### src/rtl/mult_div_engine.sv
// mult_div_engine
//   Iterative radix-2 multiply/divide unit that writes the HI/LO register
//   pair. One operation is in flight at a time and a fixed run takes 34
//   cycles from start to the write strobe.
//
//   Optional build macro: MULT_EARLY_TERM_EN
//     When defined, a multiply finishes as soon as the remaining multiplier
//     bits are all zero. Divides always run the full count.
//
//   Ports
//     clk        : clock, rising edge
//     rst        : asynchronous active-low reset
//     start      : launch an operation (only looked at while idle)
//     op         : 00 MULTU, 01 MULT, 10 DIVU, 11 DIV
//     src_a      : multiplicand / dividend
//     src_b      : multiplier / divisor
//     flush      : abandon the operation in progress
//     busy       : an operation is in progress
//     write      : one-cycle HI/LO write strobe
//     write_data : {hi, lo}; multiply = product, divide = {remainder, quotient}
module mult_div_engine #(
  parameter int WIDTH = 32,
  parameter int CNT_W = 6
) (
  input  logic                 clk,
  input  logic                 rst,
  input  logic                 start,
  input  logic [1:0]           op,
  input  logic [WIDTH-1:0]     src_a,
  input  logic [WIDTH-1:0]     src_b,
  input  logic                 flush,
  output logic                 busy,
  output logic                 write,
  output logic [2*WIDTH-1:0]   write_data
);

  typedef enum logic [2:0] {
    IDLE,
    PREP,
    RUN,
    FIX,
    DONE
  } state_t;

  state_t state, state_next;

  // Latched command
  logic [1:0]         op_q;
  logic [WIDTH-1:0]   a_q;
  logic [WIDTH-1:0]   b_q;

  // Result sign flags recorded in PREP
  logic               neg_main_q;
  logic               neg_rem_q;

  logic [CNT_W-1:0]   count;

  // Multiply datapath
  logic [2*WIDTH-1:0] acc;
  logic [2*WIDTH-1:0] mcand;
  logic [WIDTH:0]     mplier;

  // Divide datapath
  logic [WIDTH-1:0]   rem;
  logic [WIDTH-1:0]   quot;
  logic [WIDTH:0]     divisor;

  logic               is_div;
  logic               is_signed;
  logic [WIDTH:0]     ext_a;
  logic [WIDTH:0]     ext_b;
  logic [WIDTH:0]     abs_a;
  logic [WIDTH:0]     abs_b;
  logic [WIDTH:0]     mplier_shift;
  logic [WIDTH+1:0]   div_diff;
  logic [2*WIDTH-1:0] prod_fix;
  logic [WIDTH-1:0]   quot_fix;
  logic [WIDTH-1:0]   rem_fix;
  logic [2*WIDTH-1:0] result;
  logic               unused_bits;

  assign is_div    = op_q[1];
  assign is_signed = op_q[0];

  // Operands are widened by one bit so that the magnitude of the most
  // negative value is representable.
  assign ext_a = is_signed ? {a_q[WIDTH-1], a_q} : {1'b0, a_q};
  assign ext_b = is_signed ? {b_q[WIDTH-1], b_q} : {1'b0, b_q};
  assign abs_a = ext_a[WIDTH] ? -ext_a : ext_a;
  assign abs_b = ext_b[WIDTH] ? -ext_b : ext_b;

  assign mplier_shift = mplier >> 1;

  // Restoring divide step: shift the next dividend bit into the partial
  // remainder and try to subtract the divisor. A clear top bit of the
  // difference means the subtraction fits and the quotient bit is 1.
  assign div_diff = {1'b0, rem, quot[WIDTH-1]} - {1'b0, divisor};

  assign prod_fix = neg_main_q ? -acc  : acc;
  assign quot_fix = neg_main_q ? -quot : quot;
  assign rem_fix  = neg_rem_q  ? -rem  : rem;

  // Divide by zero bypasses the iteration result: the remainder is the raw
  // dividend and the quotient is all ones, whatever the signedness.
  always_comb begin
    result = prod_fix;
    if (is_div) begin
      if (b_q == '0) begin
        result = {a_q, {WIDTH{1'b1}}};
      end else begin
        result = {rem_fix, quot_fix};
      end
    end
  end

  // The difference never exceeds WIDTH bits when it is kept, so bit WIDTH
  // carries no information.
  assign unused_bits = div_diff[WIDTH];

  // State register
  always_ff @(posedge clk or negedge rst) begin
    if (!rst) begin
      state <= IDLE;
    end else begin
      state <= state_next;
    end
  end

  // Next-state logic. Flush beats everything outside IDLE, including the
  // FIX cycle that would otherwise load the result; inside IDLE it only
  // suppresses a simultaneous start.
  always_comb begin
    state_next = state;
    if (state != IDLE && flush) begin
      state_next = IDLE;
    end else begin
      case (state)
        IDLE: begin
          if (start && !flush) begin
            state_next = PREP;
          end
        end
        PREP: begin
          state_next = RUN;
`ifdef MULT_EARLY_TERM_EN
          if (!is_div && abs_b == '0) begin
            state_next = FIX;
          end
`endif
        end
        RUN: begin
          if (count == CNT_W'(WIDTH - 1)) begin
            state_next = FIX;
          end
`ifdef MULT_EARLY_TERM_EN
          else if (!is_div && mplier_shift == '0) begin
            state_next = FIX;
          end
`endif
        end
        FIX:     state_next = DONE;
        DONE:    state_next = IDLE;
        default: state_next = IDLE;
      endcase
    end
  end

  // Datapath registers. Work done in a cycle that is being flushed is
  // harmless because the next start reloads everything in PREP; only the
  // result load in FIX has to respect flush.
  always_ff @(posedge clk or negedge rst) begin
    if (!rst) begin
      op_q       <= '0;
      a_q        <= '0;
      b_q        <= '0;
      neg_main_q <= 1'b0;
      neg_rem_q  <= 1'b0;
      count      <= '0;
      acc        <= '0;
      mcand      <= '0;
      mplier     <= '0;
      rem        <= '0;
      quot       <= '0;
      divisor    <= '0;
      write_data <= '0;
    end else begin
      case (state)
        IDLE: begin
          if (start && !flush) begin
            op_q <= op;
            a_q  <= src_a;
            b_q  <= src_b;
          end
        end
        PREP: begin
          neg_main_q <= is_signed & (a_q[WIDTH-1] ^ b_q[WIDTH-1]);
          neg_rem_q  <= is_signed & a_q[WIDTH-1];
          count      <= '0;
          acc        <= '0;
          mcand      <= {{(WIDTH-1){1'b0}}, abs_a};
          mplier     <= abs_b;
          rem        <= '0;
          quot       <= abs_a[WIDTH-1:0];
          divisor    <= abs_b;
        end
        RUN: begin
          count <= count + CNT_W'(1);
          if (is_div) begin
            if (!div_diff[WIDTH+1]) begin
              rem  <= div_diff[WIDTH-1:0];
              quot <= {quot[WIDTH-2:0], 1'b1};
            end else begin
              rem  <= {rem[WIDTH-2:0], quot[WIDTH-1]};
              quot <= {quot[WIDTH-2:0], 1'b0};
            end
          end else begin
            if (mplier[0]) begin
              acc <= acc + mcand;
            end
            mcand  <= mcand << 1;
            mplier <= mplier_shift;
          end
        end
        FIX: begin
          if (!flush) begin
            write_data <= result;
          end
        end
        default: begin
        end
      endcase
    end
  end

  // The strobe is exactly the single DONE cycle, and busy covers every
  // non-idle state, so both fall out of the state register directly.
  assign busy  = (state != IDLE);
  assign write = (state == DONE);

endmodule
### config.mk
export PLATFORM = ihp-sg13g2
export DESIGN_NAME = mult_div_engine
export DESIGN_NICKNAME = d
export VERILOG_FILES = /design/src/rtl/mult_div_engine.sv
export SDC_FILE = /design/constraint.sdc
export NUM_CORES = 1
export LEC_CHECK = 0
export BUFFER_PORTS_ARGS = -buffer_cell sg13g2_buf_2
export CELL_PAD_IN_SITES_DETAIL_PLACEMENT = 2
export CELL_PAD_IN_SITES_GLOBAL_PLACEMENT = 2
export CORE_ASPECT_RATIO = 1.25
export CORE_MARGIN = 24
export CORE_UTILIZATION = 41
export DETAILED_ROUTE_END_ITERATION = 10
export GPL_TIMING_DRIVEN = 0
export PLACE_DENSITY = 0.93
export RECOVER_POWER = 50
export SETUP_SLACK_MARGIN = 0.15
export SYNTH_ARGS = -nofsm -noshare
export SYNTH_HDL_FRONTEND = slang
export SYNTH_SLANG_ARGS = --single-unit
### constraint.sdc
create_clock -name clk -period 2.95 [get_ports clk]
set_input_delay 0.59 -clock clk [delete_from_list [all_inputs] [get_ports clk]]
set_output_delay 0.59 -clock clk [all_outputs]
set_load 0.02 [all_outputs]
# [Yosys cells after proc, flatten, opt, wreduce, memory -nomap -nowiden]
# Cells that the tools add are included.
[totals] elab_cells=76 input_bits=70 ff_bits=399 output_inout_bits=66
[classes] bitwise=4 eq_ne=10 n_addsub=8 mux=27 n_reduce_logical=13
[op_table] op="$mux 64" n=6
[op_table] op="$pmux 64 s2" n=2
[op_table] op="$mux 33" n=5
[op_table] op="$mux 32" n=5
[op_table] op="$pmux 32 s2" n=2
[op_table] op="$neg 33->33" n=2
[op_table] op="$pmux 33 s2" n=1
[op_table] op="$add 64x64->64" n=1
[op_table] op="$neg 32->32" n=2
[op_table] op="$neg 64->64" n=1
[op_table] op="$sub 33x33->34" n=1
[op_table] op="$logic_not 32->1" n=1
[op_table] op="$pmux 3 s4" n=1
[op_table] op="$pmux 6 s2" n=1
[op_table] op="$reduce_and 2->1" n=5
[op_table] op="$mux 3" n=3
[op_table] op="$add 6x1->6 const B" n=1
[op_table] op="$eq 3x2->1 const B" n=2
[op_table] op="$eq 6x5->1 const B" n=1
[op_table] op="$ne 2x2->1 const B" n=3
[op_table] op="$ne 3x3->1 const B" n=2
[op_table] op="$eq 3x1->1 const B" n=1
[op_table] op="$eq 3x3->1 const B" n=1
[op_table] op="$logic_not 3->1" n=1
[op_table] op="other kinds (9)" n=11

# [Logic depth before layout (Yosys ltp)]
# Gate-level depths: netlist (run 1).
[depth] depth_word=5 mapped_depth=22 mapped_depth_nobuf=15

# [Worst setup path before layout (run 1)]
# OpenSTA, ideal clock, no wires.
[synth_timing] path_kind="reg-to-reg" start="register acc[1]" end="register write_data[63]" path_buffers=5 stages_incl_launch_ff=21 arrival_time_ns=2.483 setup_ns=0.128 setup_slack_ns=0.339 path_cell_list="dfrbpq_1 > buf_8 > or4_1 > buf_4 > nor4_2 > nand4_1 > nor4_2 > nand4_1 > buf_2 > nand3b_1 > buf_4 > nand2b_2 > nand2b_2 > nor4_2 > nand2_2 > buf_4 > nor3_2 > a21oi_2 > xnor2_1 > mux2_1 > o21ai_1"
[synth_via] elab_chain_len=3
[synth_lines] element="start, declared" line="59" rtl="logic [2*WIDTH-1:0] acc;"
[synth_lines] element="start signal, assigned" line="218" rtl="acc <= acc + mcand;"
[synth_lines] element="$neg 64->64" line="99" rtl="assign prod_fix = neg_main_q ? -acc : acc;"
[synth_lines] element="$mux 64" line="99"
[synth_lines] element="$mux 64" line="107" rtl="if (is_div) begin"
[synth_lines] element="end signal, assigned" line="226" rtl="write_data <= result;"
[synth_lines] element="end, declared" line="34" rtl="output logic [2*WIDTH-1:0] write_data"
# Every way passes these cells.
# A chain may end at the register's enable or synchronous reset.

# [Worst setup path in the final report (run 1)]
[layout_timing] start="register b_q[0]" end="register mplier[19]"
[layout_via] elab_chain_len=4
[layout_lines] element="start, declared" line="50" rtl="logic [WIDTH-1:0] b_q;"
[layout_lines] element="start signal, assigned" line="192" rtl="b_q <= src_b;"
[layout_lines] element="$mux 33" line="88" rtl="assign ext_b = is_signed ? {b_q[WIDTH-1], b_q} : {1'b0, b_q};"
[layout_lines] element="$neg 33->33" line="90" rtl="assign abs_b = ext_b[WIDTH] ? -ext_b : ext_b;"
[layout_lines] element="$mux 33" line="90"
[layout_lines] element="$pmux 33 s2" line="187" rtl="case (state)"
[layout_lines] element="end signal, assigned" line="201" rtl="mplier <= abs_b;"
[layout_lines] element="end signal, assigned" line="221" rtl="mplier <= mplier_shift;"
[layout_lines] element="end, declared" line="61" rtl="logic [WIDTH:0] mplier;"
# Every way passes these cells.

==> flow_metrics.env, run 1 <==
export IMPL_status="finished, violations left"
export IMPL_violations="negative setup slack"
export IMPL_gp_congestion=0.519
export IMPL_synth_top_cell_by_area="dfrbpq_1"
export IMPL_rsz0062_at_grt="yes"
export IMPL_fin_ws_ns=-1.03
export IMPL_drt_iter0_drc=3996
export IMPL_drive_gt1_share_pct=11.8
export IMPL_leakagePower_nw=4010
export IMPL_p_per_area_mw_per_mm2=424
export IMPL_hold_ws_ns=0.278
export IMPL_port_buffers=135
export IMPL_diodes=0
export IMPL_setup_viol=157
export IMPL_taps=0
export IMPL_core_sq_mm=0.118
export IMPL_min_period_over_period_pct=135
export IMPL_cp_arrival_ns=4.10
export IMPL_grt_overflow=0
export IMPL_core_rowCount=101
export IMPL_synthTopCellsByCount="o21ai_1, nand2_1, buf_1"
export IMPL_syn_num_nets=3551
export IMPL_timing_max_slew_rel_slack_pct=80.8
export IMPL_syn_avg_cell_area_sq_um=14.1
export IMPL_drc=0
export IMPL_maxCapViolations=0
export IMPL_die_y_um=434
export IMPL_ff_latch_area_sq_mm=0.0195
export IMPL_final_antenna_net_count=0
export IMPL_max_stage_delay_ns=0.27
export IMPL_yosysSeqAreaShare_pct=39.7
export IMPL_yosysTopAreaCellShare_pct=39.7
export IMPL_syn_inst=3481
export IMPL_cp_common_cell="buf_8"
export IMPL_cpMaxStageDelayCell="o21ai_1"
export IMPL_start_util_pct=41.5
export IMPL_reg2reg_to="mplier[19]$_DFFE_PN0P_"
export IMPL_n_fill_cell=7510
export IMPL_hold_path_depth=2
export IMPL_worstPathRequired_ns=3.07
export IMPL_fin_area_sq_mm=0.0589
export IMPL_crit_path_end_kind="flip-flop"
export IMPL_wl_per_cell_um=56.6
export IMPL_final_core_util_pct=50.0
export IMPL_r2r_start="b_q[0]$_DFFE_PN0P_"
export IMPL_area_growth_pct=20.3
export IMPL_dieArea_sq_mm=0.155
export IMPL_synth_seq_cells=397
export IMPL_antenna_found_initial=0
export IMPL_crit_fanout=2
export IMPL_multi_input_area_sq_mm=0.0259
export IMPL_start_kind="flip-flop"
export IMPL_grt_pass1_vias=30700
export IMPL_path_clk_slew_ns=0.03
export IMPL_worst_hold_path_type="reg2reg"
export IMPL_fanout_violations=0
export IMPL_root_buffer="buf_16"
export IMPL_syn_cell_area_sq_mm=0.0490
export IMPL_min_from="write_data[11]$_DFFE_PN0P_"
export IMPL_synthDistinctLibCells=35
export IMPL_synthFlopType="dfrbpq_1"
export IMPL_drv_slew=0
export IMPL_die_x_um=357
export IMPL_insertion_delay_ns=0.33
export IMPL_critical_path_class="reg2reg"
export IMPL_cts_tree="done"
export IMPL_cts_buffers_inserted=59
export IMPL_fin_crit_ns=3.98
export IMPL_worst_ir_drop_vdd_mv=7.36
export IMPL_avgViaCountPerCell=8.14
export IMPL_ios=136
export IMPL_grt_max_degree=9
export IMPL_finalClockSkew_ns=0.0301
export IMPL_hold_violations=0
export IMPL_hold_buffers=0
export IMPL_dp_hpwl_mm=132
export IMPL_rr_worst_depth=35
export IMPL_detail_route_wirelength_mm=235
export IMPL_dr_pass1_iters=5
export IMPL_holdPathEnd="write_data[11]$_DFFE_PN0P_"
export IMPL_worst_pin_slew_ns=0.482
export IMPL_max_freq_mhz=252
export IMPL_h_tree_depth=3
export IMPL_grt_pass1_wl_mm=294
export IMPL_finalNetCount=4213
export IMPL_grtUsageTotal_pct=17.3
export IMPL_vias=33800
export IMPL_yosysMostFrequentCell="o21ai_1"
export IMPL_synth_area_top_cells="dfrbpq_1, o21ai_1, nand2_1"
export IMPL_ys_warn_count=1
export IMPL_cts_sinks=397
export IMPL_r2r_setup_slack_ns=-1.03
export IMPL_cts_buffer_depth=3
export IMPL_dpl_instance_area_sq_mm=0.0521
-- metrics by stage --
stage / power [W] / TNS [ns] / cells / setup slack [ns]
global placement: 0.0168 / -1147.91 / 3616 / -3.16
detailed placement: 0.0174 / -67.94 / 3885 / -1.27
global route: 0.0255 / -85.89 / 4148 / -1.13
finish: 0.0250 / -69.91 / 4148 / -1.03
CTS: 0.0232 / -22.88 / 4088 / -0.441
floorplan: 0.0147 / 0 / 3481 / 0.339
-- area by class of cell --
class | instances | area share, %
multi-input cells | 2504 | 44.0
flip-flops and latches | 397 | 33.0
repair buffers | 601 | 9.71
plain buffers | 470 | 7.14
clock buffers | 66 | 5.05
inverters | 110 | 1.03
-- flip-flops by register name (all words and copies together) (netlist names) --
signal,cells
op_q,2
acc,64
rem,32
neg_rem_q,1
mplier,32
b_q,32
divisor,32
quot,32
count,6
mcand,64
write_data,64
neg_main_q,1
state,3
a_q,32
-- layout by cell type, fill, tap and decap left out, types with 90 or more instances in the layout --
| master | synthesis | final |
|---|---|---|
| buf_1 | 411 | 829 |
| o21ai_1 | 590 | 590 |
| nand2_1 | 506 | 457 |
| dfrbpq_1 | 397 | 389 |
| xnor2_1 | 203 | 203 |
| nor2_1 | 181 | 166 |
| buf_2 | 33 | 145 |
| xor2_1 | 124 | 124 |
| a21oi_1 | 181 | 116 |
| inv_1 | 109 | 106 |
| mux2_1 | 94 | 90 |
-- layer usage --
layer   track usage, %  vias to the layer above  wire [um]
Metal5               0                        -       1030
Metal4            6.37                      108      46200
Metal3            21.9                     3516      82300
Metal2            43.7                    17000     105000
Metal1               -                    13200          -
-- repair_timing --
| action | in CTS | in global routing |
|---|---|---|
| pin swaps | 139 | 76 |
| endpoints found under the setup margin | 157 | 193 |
| setup buffers | 137 | 60 |
| resized for setup | 251 | 134 |
-- worst max-delay path: cells and delay by family (launching register included) --
| family | cells | cell delay, ns |
|---|---|---|
| compound gates | 2 | 0.39 |
| xor+xnor | 1 | 0.17 |
| buf+inv | 23 | 1.73 |
| flops | 1 | 0.19 |
| simple gates | 9 | 1.29 |
-- worst max-delay path by stage --
| stage | to | cells past startpoint | slack (ns) | start |
|---|---|---|---|---|
| after CTS | write_data[34]$_DFFE_PN0P_ | 23 | -0.44 | b_q[0]$_DFFE_PN0P_ |
| after floorplan | write_data[63]$_DFFE_PN0P_ | 20 | 0.34 | acc[1]$_DFFE_PN0P_ |
| after global placement | acc[14]$_DFFE_PN0P_ | 1 | -3.16 | rst |
| after detailed placement | write_data[41]$_DFFE_PN0P_ | 23 | -1.27 | b_q[1]$_DFFE_PN0P_ |
| after global routing | mplier[19]$_DFFE_PN0P_ | 35 | -1.13 | b_q[0]$_DFFE_PN0P_ |
| final | mplier[19]$_DFFE_PN0P_ | 35 | -1.03 | b_q[0]$_DFFE_PN0P_ |
-- power by group --
group / switching, W / internal [W] / total, W
Combinational: 0.00664 / 0.00309 / 0.00973
Sequential: 0.000643 / 0.00929 / 0.00993
Clock: 0.00206 / 0.00323 / 0.00529
Total: 0.00934 / 0.0156 / 0.0250
-- cell families after synthesis --
family / Yosys count / share of synthesized area (%)
AO/OA/AOI/OAI: 920 / 18.1
XOR/XNOR: 327 / 9.70
buffers and inverters: 580 / 8.83
flip-flops: 397 / 39.7
multiplexers: 94 / 3.48
AND/OR/NAND/NOR: 1163 / 20.2
Note: power is estimated with default switching activity, not from simulation.
==> run 2, diff against run 1 <==
SKIP_CTS_REPAIR_TIMING = 1   (was default)
SLEW_MARGIN = 20   (was default)
==> run 2 against run 1 <==
The run still ends with negative setup slack unresolved. Count of clock-buffer cells in the layout unchanged. Combinational power shrank 4.7%. Maximum frequency up 6.0%. Register-to-register slack improved by 0.22 ns. Die area unchanged. Via count shrank 4.7%. First-iteration DRC count shrank 6.8%. Final cell count decreased by 0.75%. Critical path depth is 12 lower. Clock power is 2% lower. Total power decreased by 2.5%.
==> flow_metrics.env, run 2 (same netlist as run 1, synthesis figures left out) <==
export IMPL_status="finished, violations left"
export IMPL_violations="negative setup slack"
export IMPL_dieArea_sq_mm=0.155
export IMPL_fanout_violations=0
export IMPL_final_core_util_pct=49.5
export IMPL_final_cell_mix="buf_1, o21ai_1, nand2_1"
export IMPL_cts_tree="done"
export IMPL_dp_slack_ns=-1.27
export IMPL_hold_path_depth=2
export IMPL_finalSetupTns_ns=-54.14
export IMPL_p_per_area_mw_per_mm2=417
export IMPL_core_sq_mm=0.118
export IMPL_worst_hold_path_type="reg2reg"
export IMPL_h_tree_depth=3
export IMPL_port_buffers=135
export IMPL_grtUsageTotal_pct=14.7
export IMPL_grt_max_degree=9
export IMPL_timing_max_slew_rel_slack_pct=82.3
export IMPL_finalClockSkew_ns=0.0358
export IMPL_worst_ir_drop_vdd_mv=12.3
export IMPL_cpMaxStageDelayCell="and4_1"
export IMPL_dpl_instance_area_sq_mm=0.0521
export IMPL_die_x_um=357
export IMPL_detail_route_wirelength_mm=213
export IMPL_ios=136
export IMPL_setup_viol=133
export IMPL_worst_pin_slew_ns=0.443
export IMPL_cts_buffer_depth=3
export IMPL_leakagePower_nw=4030
export IMPL_rr_worst_depth=23
export IMPL_drc=0
export IMPL_final_antenna_net_count=0
export IMPL_drv_slew=0
export IMPL_antenna_found_initial=0
export IMPL_finalNetCount=4182
export IMPL_max_freq_mhz=267
export IMPL_dr_pass1_iters=5
export IMPL_fin_crit_ns=3.75
export IMPL_final_common_cell="buf_1"
export IMPL_crit_path_end_kind="flip-flop"
export IMPL_maxCapViolations=0
export IMPL_cts_buffers_inserted=59
export IMPL_hold_violations=0
export IMPL_root_buffer="buf_16"
export IMPL_cp_buffers_inverters=9
export IMPL_insertion_delay_ns=0.33
export IMPL_reg2reg_to="write_data[34]$_DFFE_PN0P_"
export IMPL_diodes=0
export IMPL_fin_area_sq_mm=0.0584
export IMPL_dp_hpwl_mm=132
export IMPL_die_y_um=434
export IMPL_drive_gt1_share_pct=11.3
export IMPL_drt_iter0_drc=3723
export IMPL_multi_input_area_sq_mm=0.0260
export IMPL_r2r_setup_slack_ns=-0.80
export IMPL_crit_chain="buf_4 > or4_1 > buf_2 > nor4_2 > nand2b_1 > nor3_2 > nand3b_1 > buf_4 > nor4_2 > and4_1 > buf_8 > nand2_2 > or4_1 > or4_1 > buf_8 > buf_16 > buf_16 > buf_16 > buf_16 > o21ai_1 > nand2_2 > o21ai_1 > o21ai_1"
export IMPL_grt_overflow=0
export IMPL_cp_arrival_ns=3.93
export IMPL_fin_ws_ns=-0.800
export IMPL_n_fill_cell=7512
export IMPL_taps=0
export IMPL_min_from="write_data[22]$_DFFE_PN0P_"
export IMPL_start_kind="flip-flop"
export IMPL_critical_path_class="reg2reg"
export IMPL_ff_latch_area_sq_mm=0.0195
export IMPL_start_util_pct=41.5
export IMPL_largestRegisters="acc (64), mcand (64), write_data (64)"
export IMPL_wl_metal3_mm=76.3
export IMPL_rsz0062_at_grt="yes"
export IMPL_holdPathEnd="write_data[22]$_DFFE_PN0P_"
export IMPL_vias=32200
export IMPL_crit_family="simple AND/OR/NAND/NOR gates"
export IMPL_core_rowCount=101
export IMPL_wl_per_cell_um=51.7
export IMPL_grt_pass1_vias=28500
export IMPL_grt_pass1_wl_mm=255
export IMPL_r2r_start="b_q[1]$_DFFE_PN0P_"
export IMPL_gp_congestion=0.519
export IMPL_avgViaCountPerCell=7.82
export IMPL_crit_fanout=8
export IMPL_max_stage_delay_ns=0.26
export IMPL_hold_ws_ns=0.282
export IMPL_cp_common_cell="buf_16"
export IMPL_wl_metal2_mm=102
export IMPL_worstPathRequired_ns=3.13
export IMPL_area_growth_pct=19.2
export IMPL_wl_metal4_mm=33.2
export IMPL_min_period_over_period_pct=127
export IMPL_cts_sinks=397
export IMPL_path_clk_slew_ns=0.03
==> run 2: how the worst max path moves through the flow <==
stage	depth (start not counted)	slack, ns	to	startpoint
6_report	23	-0.80	write_data[34]$_DFFE_PN0P_	b_q[1]$_DFFE_PN0P_
5_1_grt	23	-0.83	write_data[45]$_DFFE_PN0P_	b_q[0]$_DFFE_PN0P_
4_1_cts	23	-1.47	write_data[42]$_DFFE_PN0P_	b_q[0]$_DFFE_PN0P_
3_5_place_dp	23	-1.27	write_data[41]$_DFFE_PN0P_	b_q[1]$_DFFE_PN0P_
3_3_place_gp	1	-3.16	acc[14]$_DFFE_PN0P_	rst
2_1_floorplan	20	0.34	write_data[63]$_DFFE_PN0P_	acc[1]$_DFFE_PN0P_
==> run 2: cell type report <==
type,count,share of cell area [%]
inverters,110,1.04
plain buffers,470,7.03
multi-input cells,2504,44.5
flip-flops and latches,397,33.3
repair buffers,570,8.98
clock buffers,66,5.09
==> run 2: through the flow <==
stage / std cells / total power, W
after floorplan: 3481 / 0.0147
after global placement: 3616 / 0.0168
after detailed placement: 3885 / 0.0174
after CTS: 3951 / 0.0229
after global routing: 4117 / 0.0250
final: 4117 / 0.0243
==> run 2: per-layer routing <==
| layer | vias up | share of wire [%] | global-route usage [%] |
|---|---|---|---|
| Metal5 | - | 0.48 | 0.0264 |
| Metal4 | 59 | 16 | 3.25 |
| Metal3 | 2621 | 36 | 20.1 |
| Metal2 | 16400 | 48 | 37.5 |
| Metal1 | 13100 | - | - |
==> run 2: where the power goes <==
part	internal, W	switching (W)
sequential	0.00929	0.000580
combinational	0.00306	0.00621
clock	0.00323	0.00198
total	0.0156	0.00877
==> run 2: worst reg2reg max path, stage by stage, from the launching register on <==
cell	delay, ns
dfrbpq_1	0.18
buf_4	0.09
or4_1	0.21
buf_2	0.10
nor4_2	0.19
nand2b_1	0.16
nor3_2	0.20
nand3b_1	0.15
buf_4	0.12
nor4_2	0.20
and4_1	0.26
buf_8	0.11
nand2_2	0.07
or4_1	0.25
or4_1	0.24
buf_8	0.10
buf_16	0.08
buf_16	0.08
buf_16	0.08
buf_16	0.08
o21ai_1	0.25
nand2_2	0.16
o21ai_1	0.15
o21ai_1	0.12
